File: src/rtl/ws2812_frame_sequencer.sv
// ws2812_frame_sequencer: walks pixel RAM per frame and serves G,R,B bytes to a WS2812 shifter.
// Define WS2812_BRIGHTNESS_EN to scale each channel by (brightness+1)/256 at pixel load.
module ws2812_frame_sequencer #(
  parameter int NUM_LEDS = 16,
  parameter int AW = (NUM_LEDS > 1) ? $clog2(NUM_LEDS) : 1
) (
  input  logic          clk,
  input  logic          rst_n,
  input  logic          start,
  input  logic [7:0]    brightness,
  output logic          pix_rd,
  output logic [AW-1:0] pix_addr,
  input  logic [23:0]   pix_data,
  output logic          sh_trigger,
  input  logic          sh_data_request,
  output logic [7:0]    sh_data,
  output logic          sh_data_valid,
  output logic          busy,
  output logic          frame_done
);
  typedef enum logic [2:0] {IDLE, FETCH, LOAD, SERVE, DRAIN} state_t;
  localparam logic [AW-1:0] LAST = AW'(NUM_LEDS - 1);
  state_t state;
  logic [23:0] pix;
  logic [23:0] px;
  logic [1:0] byte_idx;
`ifdef WS2812_BRIGHTNESS_EN
  function automatic logic [7:0] scale(input logic [7:0] c);
    logic [15:0] p;
    p = 16'(c) * (16'(brightness) + 16'd1);
    return 8'(p >> 8);
  endfunction
  assign px = {scale(pix_data[23:16]), scale(pix_data[15:8]), scale(pix_data[7:0])};
`else
  logic unused_brightness;
  assign unused_brightness = ^brightness;
  assign px = pix_data;
`endif
  always_ff @(posedge clk or negedge rst_n)
    if (!rst_n) begin
      state <= IDLE;
      pix_rd <= 1'b0;
      pix_addr <= '0;
      pix <= '0;
      byte_idx <= 2'd0;
      sh_trigger <= 1'b0;
      sh_data <= 8'd0;
      sh_data_valid <= 1'b0;
      busy <= 1'b0;
      frame_done <= 1'b0;
    end else begin
      frame_done <= 1'b0;
      // trigger is held until the shifter first asks for data, covering its reset tail
      if (sh_trigger && sh_data_request) sh_trigger <= 1'b0;
      case (state)
        IDLE: if (start) begin
          state <= FETCH;
          pix_addr <= '0;
          pix_rd <= 1'b1;
          busy <= 1'b1;
          sh_trigger <= 1'b1;
        end
        FETCH: begin
          pix_rd <= 1'b0;
          state <= LOAD;
        end
        LOAD: begin
          pix <= px;
          sh_data <= px[15:8];
          sh_data_valid <= 1'b1;
          byte_idx <= 2'd0;
          state <= SERVE;
        end
        SERVE: if (sh_data_request) begin
          if (byte_idx != 2'd2) begin
            byte_idx <= byte_idx + 2'd1;
            sh_data <= (byte_idx == 2'd0) ? pix[23:16] : pix[7:0];
          end else begin
            sh_data_valid <= 1'b0;
            if (pix_addr == LAST) state <= DRAIN;
            else begin
              pix_addr <= pix_addr + AW'(1);
              pix_rd <= 1'b1;
              state <= FETCH;
            end
          end
        end
        DRAIN: if (sh_data_request) begin
          frame_done <= 1'b1;
          busy <= 1'b0;
          state <= IDLE;
        end
        default: begin
          state <= IDLE;
          pix_rd <= 1'b0;
          sh_data_valid <= 1'b0;
          busy <= 1'b0;
        end
      endcase
    end
endmodule

File: config.mk
export PLATFORM = asap7
export DESIGN_NAME = ws2812_frame_sequencer
export DESIGN_NICKNAME = d
export VERILOG_FILES = /design/src/rtl/ws2812_frame_sequencer.sv
export SDC_FILE = /design/constraint.sdc
export NUM_CORES = 1
export LEC_CHECK = 0
export BUFFER_PORTS_ARGS = -buffer_cell BUFx2_ASAP7_75t_R
export CORE_UTILIZATION = 45
export CORNER = TC
export CTS_CLUSTER_SIZE = 8
export DETAILED_ROUTE_END_ITERATION = 12
export PLACE_DENSITY_LB_ADDON = 0.3
export SLEW_MARGIN = 20
export SYNTH_ARGS = -nofsm -noshare
export SYNTH_HDL_FRONTEND = slang
export SYNTH_SLANG_ARGS = --single-unit
File: constraint.sdc
# times in ps, capacitances in fF
create_clock -name clk -period 525 [get_ports clk]
set_input_delay 78.75 -clock clk [delete_from_list [all_inputs] [get_ports clk]]
set_output_delay 78.75 -clock clk [all_outputs]
set_load 2 [all_outputs]
File: asap7_excerpts/config.mk
# From asap7/config.mk (excerpt)
# The design's config.mk overrides what is set with ?=.
export DONT_USE_CELLS          = *x1p*_ASAP7* *xp*_ASAP7*
export DONT_USE_CELLS          += SDF* ICG*
export IO_PLACER_H             ?= M4
export IO_PLACER_V             ?= M5
export PLACE_DENSITY ?= 0.60
export MIN_ROUTING_LAYER       ?= M2
export MIN_CLK_ROUTING_LAYER   ?= M4
export MAX_ROUTING_LAYER       ?= M7
File: asap7_excerpts/tech.lef
# From asap7/lef/asap7_tech_1x_201209.lef (excerpt)
LAYER M2
  TYPE ROUTING ;
  DIRECTION HORIZONTAL ;
  WIDTH 0.018 ;
  PITCH 0.045 0.036 ;
END M2
LAYER M3
  TYPE ROUTING ;
  DIRECTION VERTICAL ;
  PITCH 0.036 ;
  WIDTH 0.018 ;
END M3
LAYER M4
  TYPE ROUTING ;
  DIRECTION HORIZONTAL ;
  PITCH 0.048 ;
  WIDTH 0.024 ;
END M4
LAYER M5
  TYPE ROUTING ;
  DIRECTION VERTICAL ;
  PITCH 0.048 ;
  WIDTH 0.024 ;
END M5
LAYER M6
  TYPE ROUTING ;
  DIRECTION HORIZONTAL ;
  PITCH 0.064 ;
  WIDTH 0.032 ;
END M6
LAYER M7
  TYPE ROUTING ;
  DIRECTION VERTICAL ;
  PITCH 0.064 ;
  WIDTH 0.032 ;
  TYPE ROUTING ;
  DIRECTION VERTICAL ;
END M7
# From asap7/lef/asap7sc7p5t_28_R_1x_220121a.lef (excerpt)
SITE asap7sc7p5t
  CLASS CORE ;
  SIZE 0.054 BY 0.270 ;
END asap7sc7p5t
File: asap7_excerpts/setRC.tcl
# From asap7/setRC.tcl (excerpt)
# Resistance in kohm and capacitance in fF, per um of wire. Final timing uses extracted values instead.
set_layer_rc -layer M2 -resistance 4.62311E-02 -capacitance 1.84542E-01
set_layer_rc -layer M3 -resistance 3.63251E-02 -capacitance 1.53955E-01
set_layer_rc -layer M4 -resistance 2.03083E-02 -capacitance 1.89434E-01
set_layer_rc -layer M5 -resistance 1.93005E-02 -capacitance 1.71593E-01
set_layer_rc -layer M6 -resistance 1.18619E-02 -capacitance 1.76146E-01
set_layer_rc -layer M7 -resistance 1.25311E-02 -capacitance 1.47030E-01
set_wire_rc -signal -resistance 3.23151E-02 -capacitance 1.73323E-01
set_wire_rc -clock -resistance 5.13971E-02 -capacitance 1.44549E-01
File: asap7_excerpts/cells.lib
/* Excerpt of the cell library that the flow read, with its values unchanged. It holds, for a
   selection of cell families, the type with the most total area after synthesis of the first run.
   Some cells of the worst setup path after layout of the first run are included. Some of that
   path's arcs have their delay table, with only the index points near the path's slews and loads.
   Of an arc's conditions, only those that set its delay on the path are kept. Units and nominal
   conditions, the same in each file, are given once. Everything else is left out. */
/* asap7/lib/NLDM/asap7sc7p5t_AO_RVT_TT_nldm_211120.lib.gz */
library (asap7sc7p5t_AO_RVT_TT_nldm_211120) {
  delay_model : table_lookup;
  capacitive_load_unit (1,ff);
  leakage_power_unit : "1pW";
  time_unit : "1ps";
  voltage_unit : "1V";
  nom_temperature : 25;
  nom_voltage : 0.7;
  operating_conditions (PVT_0P7V_25C) {
    process : 1;
    temperature : 25;
    voltage : 0.7;
  }
  lu_table_template (delay_template_7x7_x1) {
    variable_1 : input_net_transition;
    variable_2 : total_output_net_capacitance;
  }
  cell (AO21x1_ASAP7_75t_R) {
    area : 0.08748;
    leakage_power () {
      value : 121.333;
    }
    pin (Y) {
      direction : output;
      function : "(A1 * A2) + (B)";
    }
    pin (A1) {
      direction : input;
      capacitance : 0.556025;
    }
    pin (A2) {
      direction : input;
      capacitance : 0.57002;
    }
    pin (B) {
      direction : input;
      capacitance : 0.570737;
    }
  }
  cell (AOI21x1_ASAP7_75t_R) {
    area : 0.11664;
    pin (Y) {
      direction : output;
      function : "(!A1 * !B) + (!A2 * !B)";
      timing () {
        related_pin : "B";
        timing_sense : negative_unate;
        timing_type : combinational;
        when : "(A1 * !A2)";
        cell_rise (delay_template_7x7_x1) {
          index_1 ("10, 20, 40");
          index_2 ("0.36, 0.72");
          values ( \
            "10.3047, 11.7541", \
            "13.0771, 14.8806", \
            "16.8376, 19.17" \
          );
        }
      }
    }
    pin (A1) {
      direction : input;
      capacitance : 1.11252;
    }
    pin (A2) {
      direction : input;
      capacitance : 0.963289;
    }
    pin (B) {
      direction : input;
      capacitance : 1.13437;
    }
  }
}
/* asap7/lib/NLDM/asap7sc7p5t_INVBUF_RVT_TT_nldm_220122.lib.gz */
library (asap7sc7p5t_INVBUF_RVT_TT_nldm_211120) {
  cell (INVx1_ASAP7_75t_R) {
    area : 0.04374;
    leakage_power () {
      value : 51.1588;
    }
    pin (Y) {
      direction : output;
      function : "!A";
    }
    pin (A) {
      direction : input;
      capacitance : 0.619928;
    }
  }
}
/* asap7/lib/NLDM/asap7sc7p5t_OA_RVT_TT_nldm_211120.lib.gz */
library (asap7sc7p5t_OA_RVT_TT_nldm_211120) {
  lu_table_template (delay_template_7x7_x1) {
    variable_1 : input_net_transition;
    variable_2 : total_output_net_capacitance;
  }
  cell (OA211x2_ASAP7_75t_R) {
    area : 0.11664;
    leakage_power () {
      value : 158.446;
    }
    pin (Y) {
      direction : output;
      function : "(A1 * B * C) + (A2 * B * C)";
      timing () {
        related_pin : "B";
        timing_sense : positive_unate;
        timing_type : combinational;
        when : "(A1 * A2 * C)";
        cell_fall (delay_template_7x7_x1) {
          index_1 ("20, 40");
          index_2 ("1.44, 2.88, 5.76");
          values ( \
            "40.1358, 44.159, 50.5925", \
            "47.7278, 51.6978, 58.1822" \
          );
        }
      }
    }
    pin (A1) {
      direction : input;
      capacitance : 0.488092;
    }
    pin (A2) {
      direction : input;
      capacitance : 0.516908;
    }
    pin (B) {
      direction : input;
      capacitance : 0.393812;
    }
    pin (C) {
      direction : input;
      capacitance : 0.404454;
    }
  }
}
/* asap7/lib/NLDM/asap7sc7p5t_SEQ_RVT_TT_nldm_220123.lib */
library (asap7sc7p5t_SEQ_RVT_TT_nldm_220123) {
  lu_table_template (delay_template_7x7) {
    variable_1 : input_net_transition;
    variable_2 : total_output_net_capacitance;
  }
  cell (DFFASRHQNx1_ASAP7_75t_R) {
    area : 0.37908;
    leakage_power () {
      value : 288.555;
    }
    pin (QN) {
      direction : output;
      function : "IQN";
      timing () {
        related_pin : "CLK";
        timing_sense : non_unate;
        timing_type : rising_edge;
        cell_rise (delay_template_7x7) {
          index_1 ("10, 20, 40");
          index_2 ("2.88, 5.76, 11.52, 23.04");
          values ( \
            "66.7304, 80.8384, 105.117, 151.12", \
            "70.0939, 84.197, 108.496, 154.343", \
            "75.668, 89.7751, 114.05, 160.054" \
          );
        }
      }
    }
    pin (CLK) {
      direction : input;
      capacitance : 0.462899;
    }
    pin (D) {
      direction : input;
      capacitance : 0.561679;
    }
    pin (RESETN) {
      direction : input;
      capacitance : 0.73979;
    }
    pin (SETN) {
      direction : input;
      capacitance : 1.07945;
    }
    ff (IQN,IQNN) {
      clear : "!SETN";
      clocked_on : "CLK";
      next_state : "!D";
      preset : "!RESETN";
    }
  }
}
/* asap7/lib/NLDM/asap7sc7p5t_SIMPLE_RVT_TT_nldm_211120.lib.gz */
library (asap7sc7p5t_SIMPLE_RVT_TT_nldm_211120) {
  lu_table_template (delay_template_7x7_x1) {
    variable_1 : input_net_transition;
    variable_2 : total_output_net_capacitance;
  }
  cell (NAND2x2_ASAP7_75t_R) {
    area : 0.1458;
    pin (Y) {
      direction : output;
      function : "(!A) + (!B)";
      timing () {
        related_pin : "B";
        timing_sense : negative_unate;
        timing_type : combinational;
        cell_rise (delay_template_7x7_x1) {
          index_1 ("20, 40");
          index_2 ("5.76, 11.52, 23.04");
          values ( \
            "22.8014, 34.3481, 57.3793", \
            "30.0821, 42.0118, 64.8345" \
          );
        }
      }
    }
    pin (A) {
      direction : input;
      capacitance : 1.92205;
    }
    pin (B) {
      direction : input;
      capacitance : 2.03952;
    }
  }
  cell (NOR2x1_ASAP7_75t_R) {
    area : 0.08748;
    leakage_power () {
      value : 82.0628;
    }
    pin (Y) {
      direction : output;
      function : "(!A * !B)";
    }
    pin (A) {
      direction : input;
      capacitance : 1.00136;
    }
    pin (B) {
      direction : input;
      capacitance : 1.01718;
    }
  }
  cell (NOR2x2_ASAP7_75t_R) {
    area : 0.1458;
    pin (Y) {
      direction : output;
      function : "(!A * !B)";
      timing () {
        related_pin : "A";
        timing_sense : negative_unate;
        timing_type : combinational;
        cell_fall (delay_template_7x7_x1) {
          index_1 ("40, 80, 160");
          index_2 ("2.88, 5.76, 11.52");
          values ( \
            "21.9103, 27.9938, 37.7915", \
            "29.2631, 37.7358, 50.7992", \
            "39.7277, 51.1371, 69.0059" \
          );
        }
      }
    }
    pin (A) {
      direction : input;
      capacitance : 1.93079;
    }
    pin (B) {
      direction : input;
      capacitance : 2.05083;
    }
  }
}
-- The excerpt's cells in the synthesized netlist of the first run
- cells by type (library cell ; number ; total area (um^2)):
    DFFASRHQNx1 ; 38 ; 14.405
    AO21x1 ; 37 ; 3.237
    NOR2x1 ; 16 ; 1.400
    OA211x2 ; 10 ; 1.166
    AOI21x1 ; 9 ; 1.050
    INVx1 ; 23 ; 1.006
    NAND2x2 ; 1 ; 0.146
    NOR2x2 ; 1 ; 0.146
    types not in the excerpt (17) ; 61 ; 5.847
    total ; 196 ; 28.402

-- Worst setup path after layout of the first run, arc by arc
Extracted parasitics: loads include the wires, and delays are computed at the effective capacitance, not at the whole load.
- path kind: reg2reg
- launch clock arrival: 54.5 ps
- arcs (library cell ; arc ; edges ; input wire delay (ps) ; input slew (ps) ; output load (fF) ; cell delay (ps) ; arrival at the output (ps)):
    DFFASRHQNx1 ; CLK->QN ; rise->rise ; 0.0 ; 39.9 ; 11.08 ; 111.0 ; 165.5
    NOR2x2 ; A->Y ; rise->fall ; 2.5 ; 112.2 ; 3.34 ; 34.9 ; 202.9
    NAND2x2 ; B->Y ; fall->rise ; 0.2 ; 36.6 ; 15.42 ; 46.4 ; 249.5
    NAND2x1 ; B->Y ; rise->fall ; 4.5 ; 92.7 ; 0.55 ; 15.2 ; 269.2
    OA211x2 ; B->Y ; fall->fall ; 0.0 ; 20.3 ; 1.17 ; 39.5 ; 308.8
    AOI21x1 ; B->Y ; fall->rise ; 0.0 ; 14.3 ; 0.67 ; 12.9 ; 321.7
- arrival: 321.7 ps
- data required time: 559.8 ps
- setup slack: 238.0 ps

==> results.json, run 1 <==
{
  "grtUsageTotal_pct": 6.28,
  "hold_class": "input port to flop",
  "async_reset_ff_share_pct": 100,
  "required_ps": 560,
  "antenna_left": 0,
  "clock.fmax_mhz": 3480,
  "vias": 2028,
  "fin_crit_sh_pct": 54.7,
  "synth.top_cell.area_share_pct": 50.7,
  "stdcell_count": 333,
  "yosys-top-cells-area": "DFFASRHQNx1 51%, AO21x1 11%, NOR2x1 4.9%, OA211x2 4.1%, AOI21x1 3.7%",
  "num_rows": 29,
  "drt_iter0_markers": 73,
  "cts_tree": "done",
  "synth-seq-cells": 38,
  "cts_hold_buf": 0,
  "yosysMostFrequentCell": "DFFASRHQNx1",
  "crit_path_end_kind": "flop",
  "intPower_w": 0.000240,
  "firstDrtPassIters": 3,
  "initial_core_util_pct": 46.0,
  "ys.flop_type": "DFFASRHQNx1",
  "dieArea_um2": 98.9,
  "ctsResizeCount": 0,
  "synth_cells": 196,
  "hold_viol": 0,
  "grt_max_degree": 39,
  "nNetsFinal": 310,
  "vias_per_cell": 6.09,
  "switchingPower_w": 0.000161,
  "yosysSeqAreaShare_pct": 50.7,
  "drc": 0,
  "slew_headroom_pct": 48.7,
  "slowest_delay_ps": 111,
  "clk_root_buffer_cell": "BUFx2",
  "dp_cells": 325,
  "period_needed_ps": 287,
  "globalplace.congestion": 0.533,
  "dieWidth_um": 9.94,
  "fillers": 359,
  "ios": 53,
  "start_kind": "flop",
  "crit_fanout": 18,
  "syn2layout_area_growth_pct": 21.9,
  "swShare_pct": 40.2,
  "pwr_density_cell_mw_per_mm2": 11600,
  "htreeDepth": 2,
  "clock-sinks": 38,
  "die_height_um": 9.94,
  "core_um2": 61.7,
  "rsz0062_at_grt": "no",
  "yosysUniqueCellTypes": 25,
  "path_class": "flop to flop",
  "drive_gt1_share_pct": 26.5,
  "grt_pass1_vias": 1904,
  "ir_drop_v": 0.00212,
  "grt_overflow": 0,
  "multi_input_area_um2": 12.0,
  "synth_warnings": 1,
  "max_cap_violations": 0,
  "setup_violations": 0,
  "synth_top_cell_by_area": "DFFASRHQNx1",
  "dp_hpwl_um": 351,
  "synthesis.area_um2": 28.4,
  "clkTransAtPathRegs_ps": 42,
  "worstMarginPinSlew_ps": 164,
  "finalClockSkew_ps": 6.67,
  "grt_pass1_wl_um": 796,
  "wl_per_cell_um": 1.45,
  "cellLeakagePower_nw": 21.6,
  "cts_made_buffers": 5,
  "fin_setup_tns_ps": 0,
  "crit_chain": "NOR2x2 > NAND2x2 > NAND2x1 > OA211x2 > AOI21x1",
  "io_buffers": 44,
  "maxSlewViolCount": 0,
  "path_buf_inv": 0,
  "critPathTopFamily": "flip-flops",
  "avgSynthCellArea_um2": 0.145,
  "cp_slowest_cell": "DFFASRHQNx1",
  "outcome": "finished clean",
  "power_frac_clock_pct": 11.0,
  "crit_arrival_ps": 322,
  "clockBufferDepth": 2,
  "antenna_cells": 0,
  "clock_latency_ps": 56,
  "wirelength_um": 484,
  "seq_power_share_pct": 41.7,
  "ff_latch_area_um2": 14.4,
  "cts_setup_buffers": 0,
  "combPwrFrac_pct": 47.3,
  "synth.top_cells.by_count": "38 x DFFASRHQNx1, 37 x AO21x1, 23 x INVx1"
}
[cell families after synthesis]
group	after synthesis	share of synthesized area, %
AOI/OAI and AO/OA	68	24.2
DFF	38	50.7
and+or+nand+nor	56	18.2
other	1	0.154
buffers and inverters	33	6.78
[worst reg2reg max path, stage by stage (launching register included)]
cell and delay [ps]:
DFFASRHQNx1 111, NOR2x2 37, NAND2x2 47, NAND2x1 20, OA211x2 40, AOI21x1 13
[registers in the layout, indices dropped and copies added, names as in the netlist, 2 cells and up]
name and count:
sh_data 8, state 3, pix_addr 4, pix 16, byte_idx 2
[metrics by stage]
step	hold WS, ps	total power (W)	setup WS [ps]	util (%)	cell area [um^2]
after CTS	34.7	0.000403	242	56.1	34.6
final	33.7	0.000401	238	56.1	34.6
after floorplan	54.3	0.000330	291	-	30.0
after detailed placement	56.5	0.000361	245	55.1	34.0
after global routing	30.6	0.000419	231	56.1	34.6
after global placement	56.2	0.000360	246	55.1	34.0
[cells in the final DEF (no fill, tap or decap), drive strengths merged]
cell,n
TIEHI,38
AND5,1
INV,26
DFFASRHQN,38
OA21,3
AND2,2
NOR2,17
AOI21,9
OAI21,5
OR3,2
AND3,12
AO32,2
OR2,3
OR4,2
AND4,5
OA211,10
BUF,49
AO21,37
OAI22,2
NAND2,12
[power by group through the flow]
stage | clock network [W] | logic (W) | registers, W
6_report | 0.0000442 | 0.000190 | 0.000167
3_3_place_gp | 0 | 0.000189 | 0.000171
2_1_floorplan | 0 | 0.000171 | 0.000159
4_1_cts | 0.0000443 | 0.000191 | 0.000168
5_1_grt | 0.0000470 | 0.000201 | 0.000171
3_5_place_dp | 0 | 0.000190 | 0.000171
[area by class of cell]
| class | count | area share (%) |
|---|---|---|
| sequential | 38 | 41.6 |
| multi-input combinational | 124 | 34.8 |
| timing repair buffer | 44 | 9.27 |
| tap | 58 | 4.89 |
| tie | 38 | 4.80 |
| inverter | 23 | 2.91 |
| clock buffer | 5 | 1.05 |
| clock inverter | 3 | 0.716 |
[final timing paths]
check / start / end / slack [ps] / cells after the start
min: pix_data[0] / pix[0] / 34 / 2
max reg2reg: state[0] / sh_data[3] / 238 / 5
min in group asynchronous: rst_n / sh_trigger / 46 / 1
max in group asynchronous: rst_n / byte_idx[0] / 440 / 1
min reg2reg: sh_trigger / sh_trigger / 54 / 1
max: state[0] / sh_data[3] / 238 / 5
[metal layers]
metal	vias to the layer above	track usage (%)	routed length (um)
M4	29	2.77	51
M6	0	0	0
M3	117	11.8	223
M5	0	2.85	27
M1	786	-	-
M7	-	0	0
M2	1096	13.6	181
No activity file was read; power rests on OpenSTA's default activity.
==> run 2: changes to the inputs <==
==> constraint.sdc (replaced) <==
# times in ps, capacitances in fF
create_clock -name clk -period 280 [get_ports clk]
set_input_delay 42 -clock clk [delete_from_list [all_inputs] [get_ports clk]]
set_output_delay 42 -clock clk [all_outputs]
set_load 2 [all_outputs]
==> results.json, run 2 (synthesis gave the netlist of run 1 again) <==
{
  "num_rows": 29,
  "fin_setup_tns_ps": 0,
  "start_kind": "flop",
  "globalplace.congestion": 0.546,
  "pwr_density_cell_mw_per_mm2": 21000,
  "path_buf_inv": 0,
  "path_class": "flop to flop",
  "htreeDepth": 2,
  "rsz0062_at_grt": "no",
  "dp_hpwl_um": 362,
  "ir_drop_v": 0.00401,
  "grt_max_degree": 39,
  "clock.fmax_mhz": 4080,
  "grt_overflow": 0,
  "m4WireLength_um": 44,
  "maxSlewViolCount": 0,
  "grt_pass1_wl_um": 821,
  "core_um2": 61.7,
  "startpoint": "state[1]",
  "layout_common_cells": "65 x BUFx2, 38 x DFFASRHQNx1, 38 x TIEHIx1",
  "grt_pass1_vias": 1887,
  "dr.max_layer_used": "M5",
  "drive_gt1_share_pct": 32.0,
  "fin_crit_sh_pct": 87.4,
  "firstDrtPassIters": 3,
  "clk_root_buffer_cell": "BUFx2",
  "dieArea_um2": 98.9,
  "total_power_w": 0.000765,
  "ios": 53,
  "grtUsageTotal_pct": 6.43,
  "cts_made_buffers": 5,
  "required_ps": 317,
  "wl_m2_um": 187,
  "hold_class": "input port to flop",
  "hold_viol": 0,
  "setup_violations": 0,
  "die_height_um": 9.94,
  "reg_top3": "pix: 16 flops, sh_data: 8 flops, pix_addr: 4 flops",
  "cts_tree": "done",
  "clkTransAtPathRegs_ps": 38,
  "critPathTopFamily": "simple AND/OR/NAND/NOR gates",
  "r2r_start": "state[1]",
  "drt_iter0_markers": 26,
  "wirelength_um": 494,
  "io_buffers": 44,
  "slew_headroom_pct": 49.8,
  "period_needed_ps": 245,
  "nNetsFinal": 332,
  "final_area_um2": 36.4,
  "drc": 0,
  "hold_ws_ps": 5.61,
  "finalClockSkew_ps": 5.63,
  "top_register": "pix",
  "dpl_cell_area_um2": 34.6,
  "crit_fanout": 18,
  "cellLeakagePower_nw": 23.9,
  "vias_per_cell": 5.85,
  "layout_commonest_cell": "BUFx2",
  "outcome": "finished clean",
  "dp_cells": 331,
  "crit_arrival_ps": 281,
  "max_cap_violations": 0,
  "cp_slowest_cell": "DFFASRHQNx1",
  "initial_core_util_pct": 46.0,
  "stdcell_count": 355,
  "antenna_cells": 0,
  "crit_chain": "NOR2x2 > NAND2x2 > OR4x1 > OAI22x1 > AO21x1",
  "hold_path_startpoint": "sh_data_request",
  "clock_latency_ps": 54,
  "largest_reg_flops": 16,
  "vias": 2076,
  "crit_path_end_kind": "flop",
  "clockBufferDepth": 2,
  "antenna_left": 0,
  "dieWidth_um": 9.94,
  "r2r_slack_ps": 35,
  "syn2layout_area_growth_pct": 28.0,
  "cts_setup_buffers": 0,
  "wl_per_cell_um": 1.39,
  "slowest_delay_ps": 85,
  "worstMarginPinSlew_ps": 160,
  "clock-sinks": 38,
  "m3_length_um": 237
}
## run 2: layer usage
| layer | vias up | GRT usage, % |
|---|---|---|
| M7 | - | 0 |
| M6 | 0 | 0 |
| M5 | 0 | 2.80 |
| M4 | 27 | 2.44 |
| M3 | 115 | 12.3 |
| M2 | 1104 | 14.1 |
| M1 | 830 | - |
## run 2: power by group
group / total [W] / internal (W) / switching, W
clock: 0.0000800 / 0.0000235 / 0.0000565
sequential: 0.000301 / 0.000246 / 0.0000542
combinational: 0.000384 / 0.000192 / 0.000192
## run 2: stage by stage
step	utilization [%]	setup WS (ps)
detailed placement	56.0	38.6
global placement	56.0	38.6
CTS	58.5	35.8
floorplan	-	46.2
finish	58.9	35.2
global route	58.9	26.7
## run 2: path summary, 6_finish.rpt
check | end | cells past startpoint
min in group asynchronous | sh_trigger | 1
min | sh_trigger | 2
min reg2reg | sh_trigger | 1
max reg2reg | pix_addr[3] | 5
max in group asynchronous | pix[1] | 1
max | pix_addr[3] | 5
## run 2: area by class of cell
class / instances / area, um^2
Clock buffer: 5 / 0.365
Clock inverter: 3 / 0.248
Fill cell: 370 / 25.4
Inverter: 23 / 1.01
Multi-Input combinational cell: 124 / 12.0
Sequential cell: 38 / 14.4
Tap cell: 58 / 1.69
Tie cell: 38 / 1.66
Timing Repair Buffer: 66 / 4.96
## run 2: what timing repair did
item,in CTS,in global routing
resized for setup,0,0
hold endpoints to repair,13,3
hold buffers,13,3
## run 2: worst reg2reg max path, delay by kind of cell (launching register included)
kind	cells	stage delay, ps
simple gates	3	108
flops	1	85
compound gates	2	35
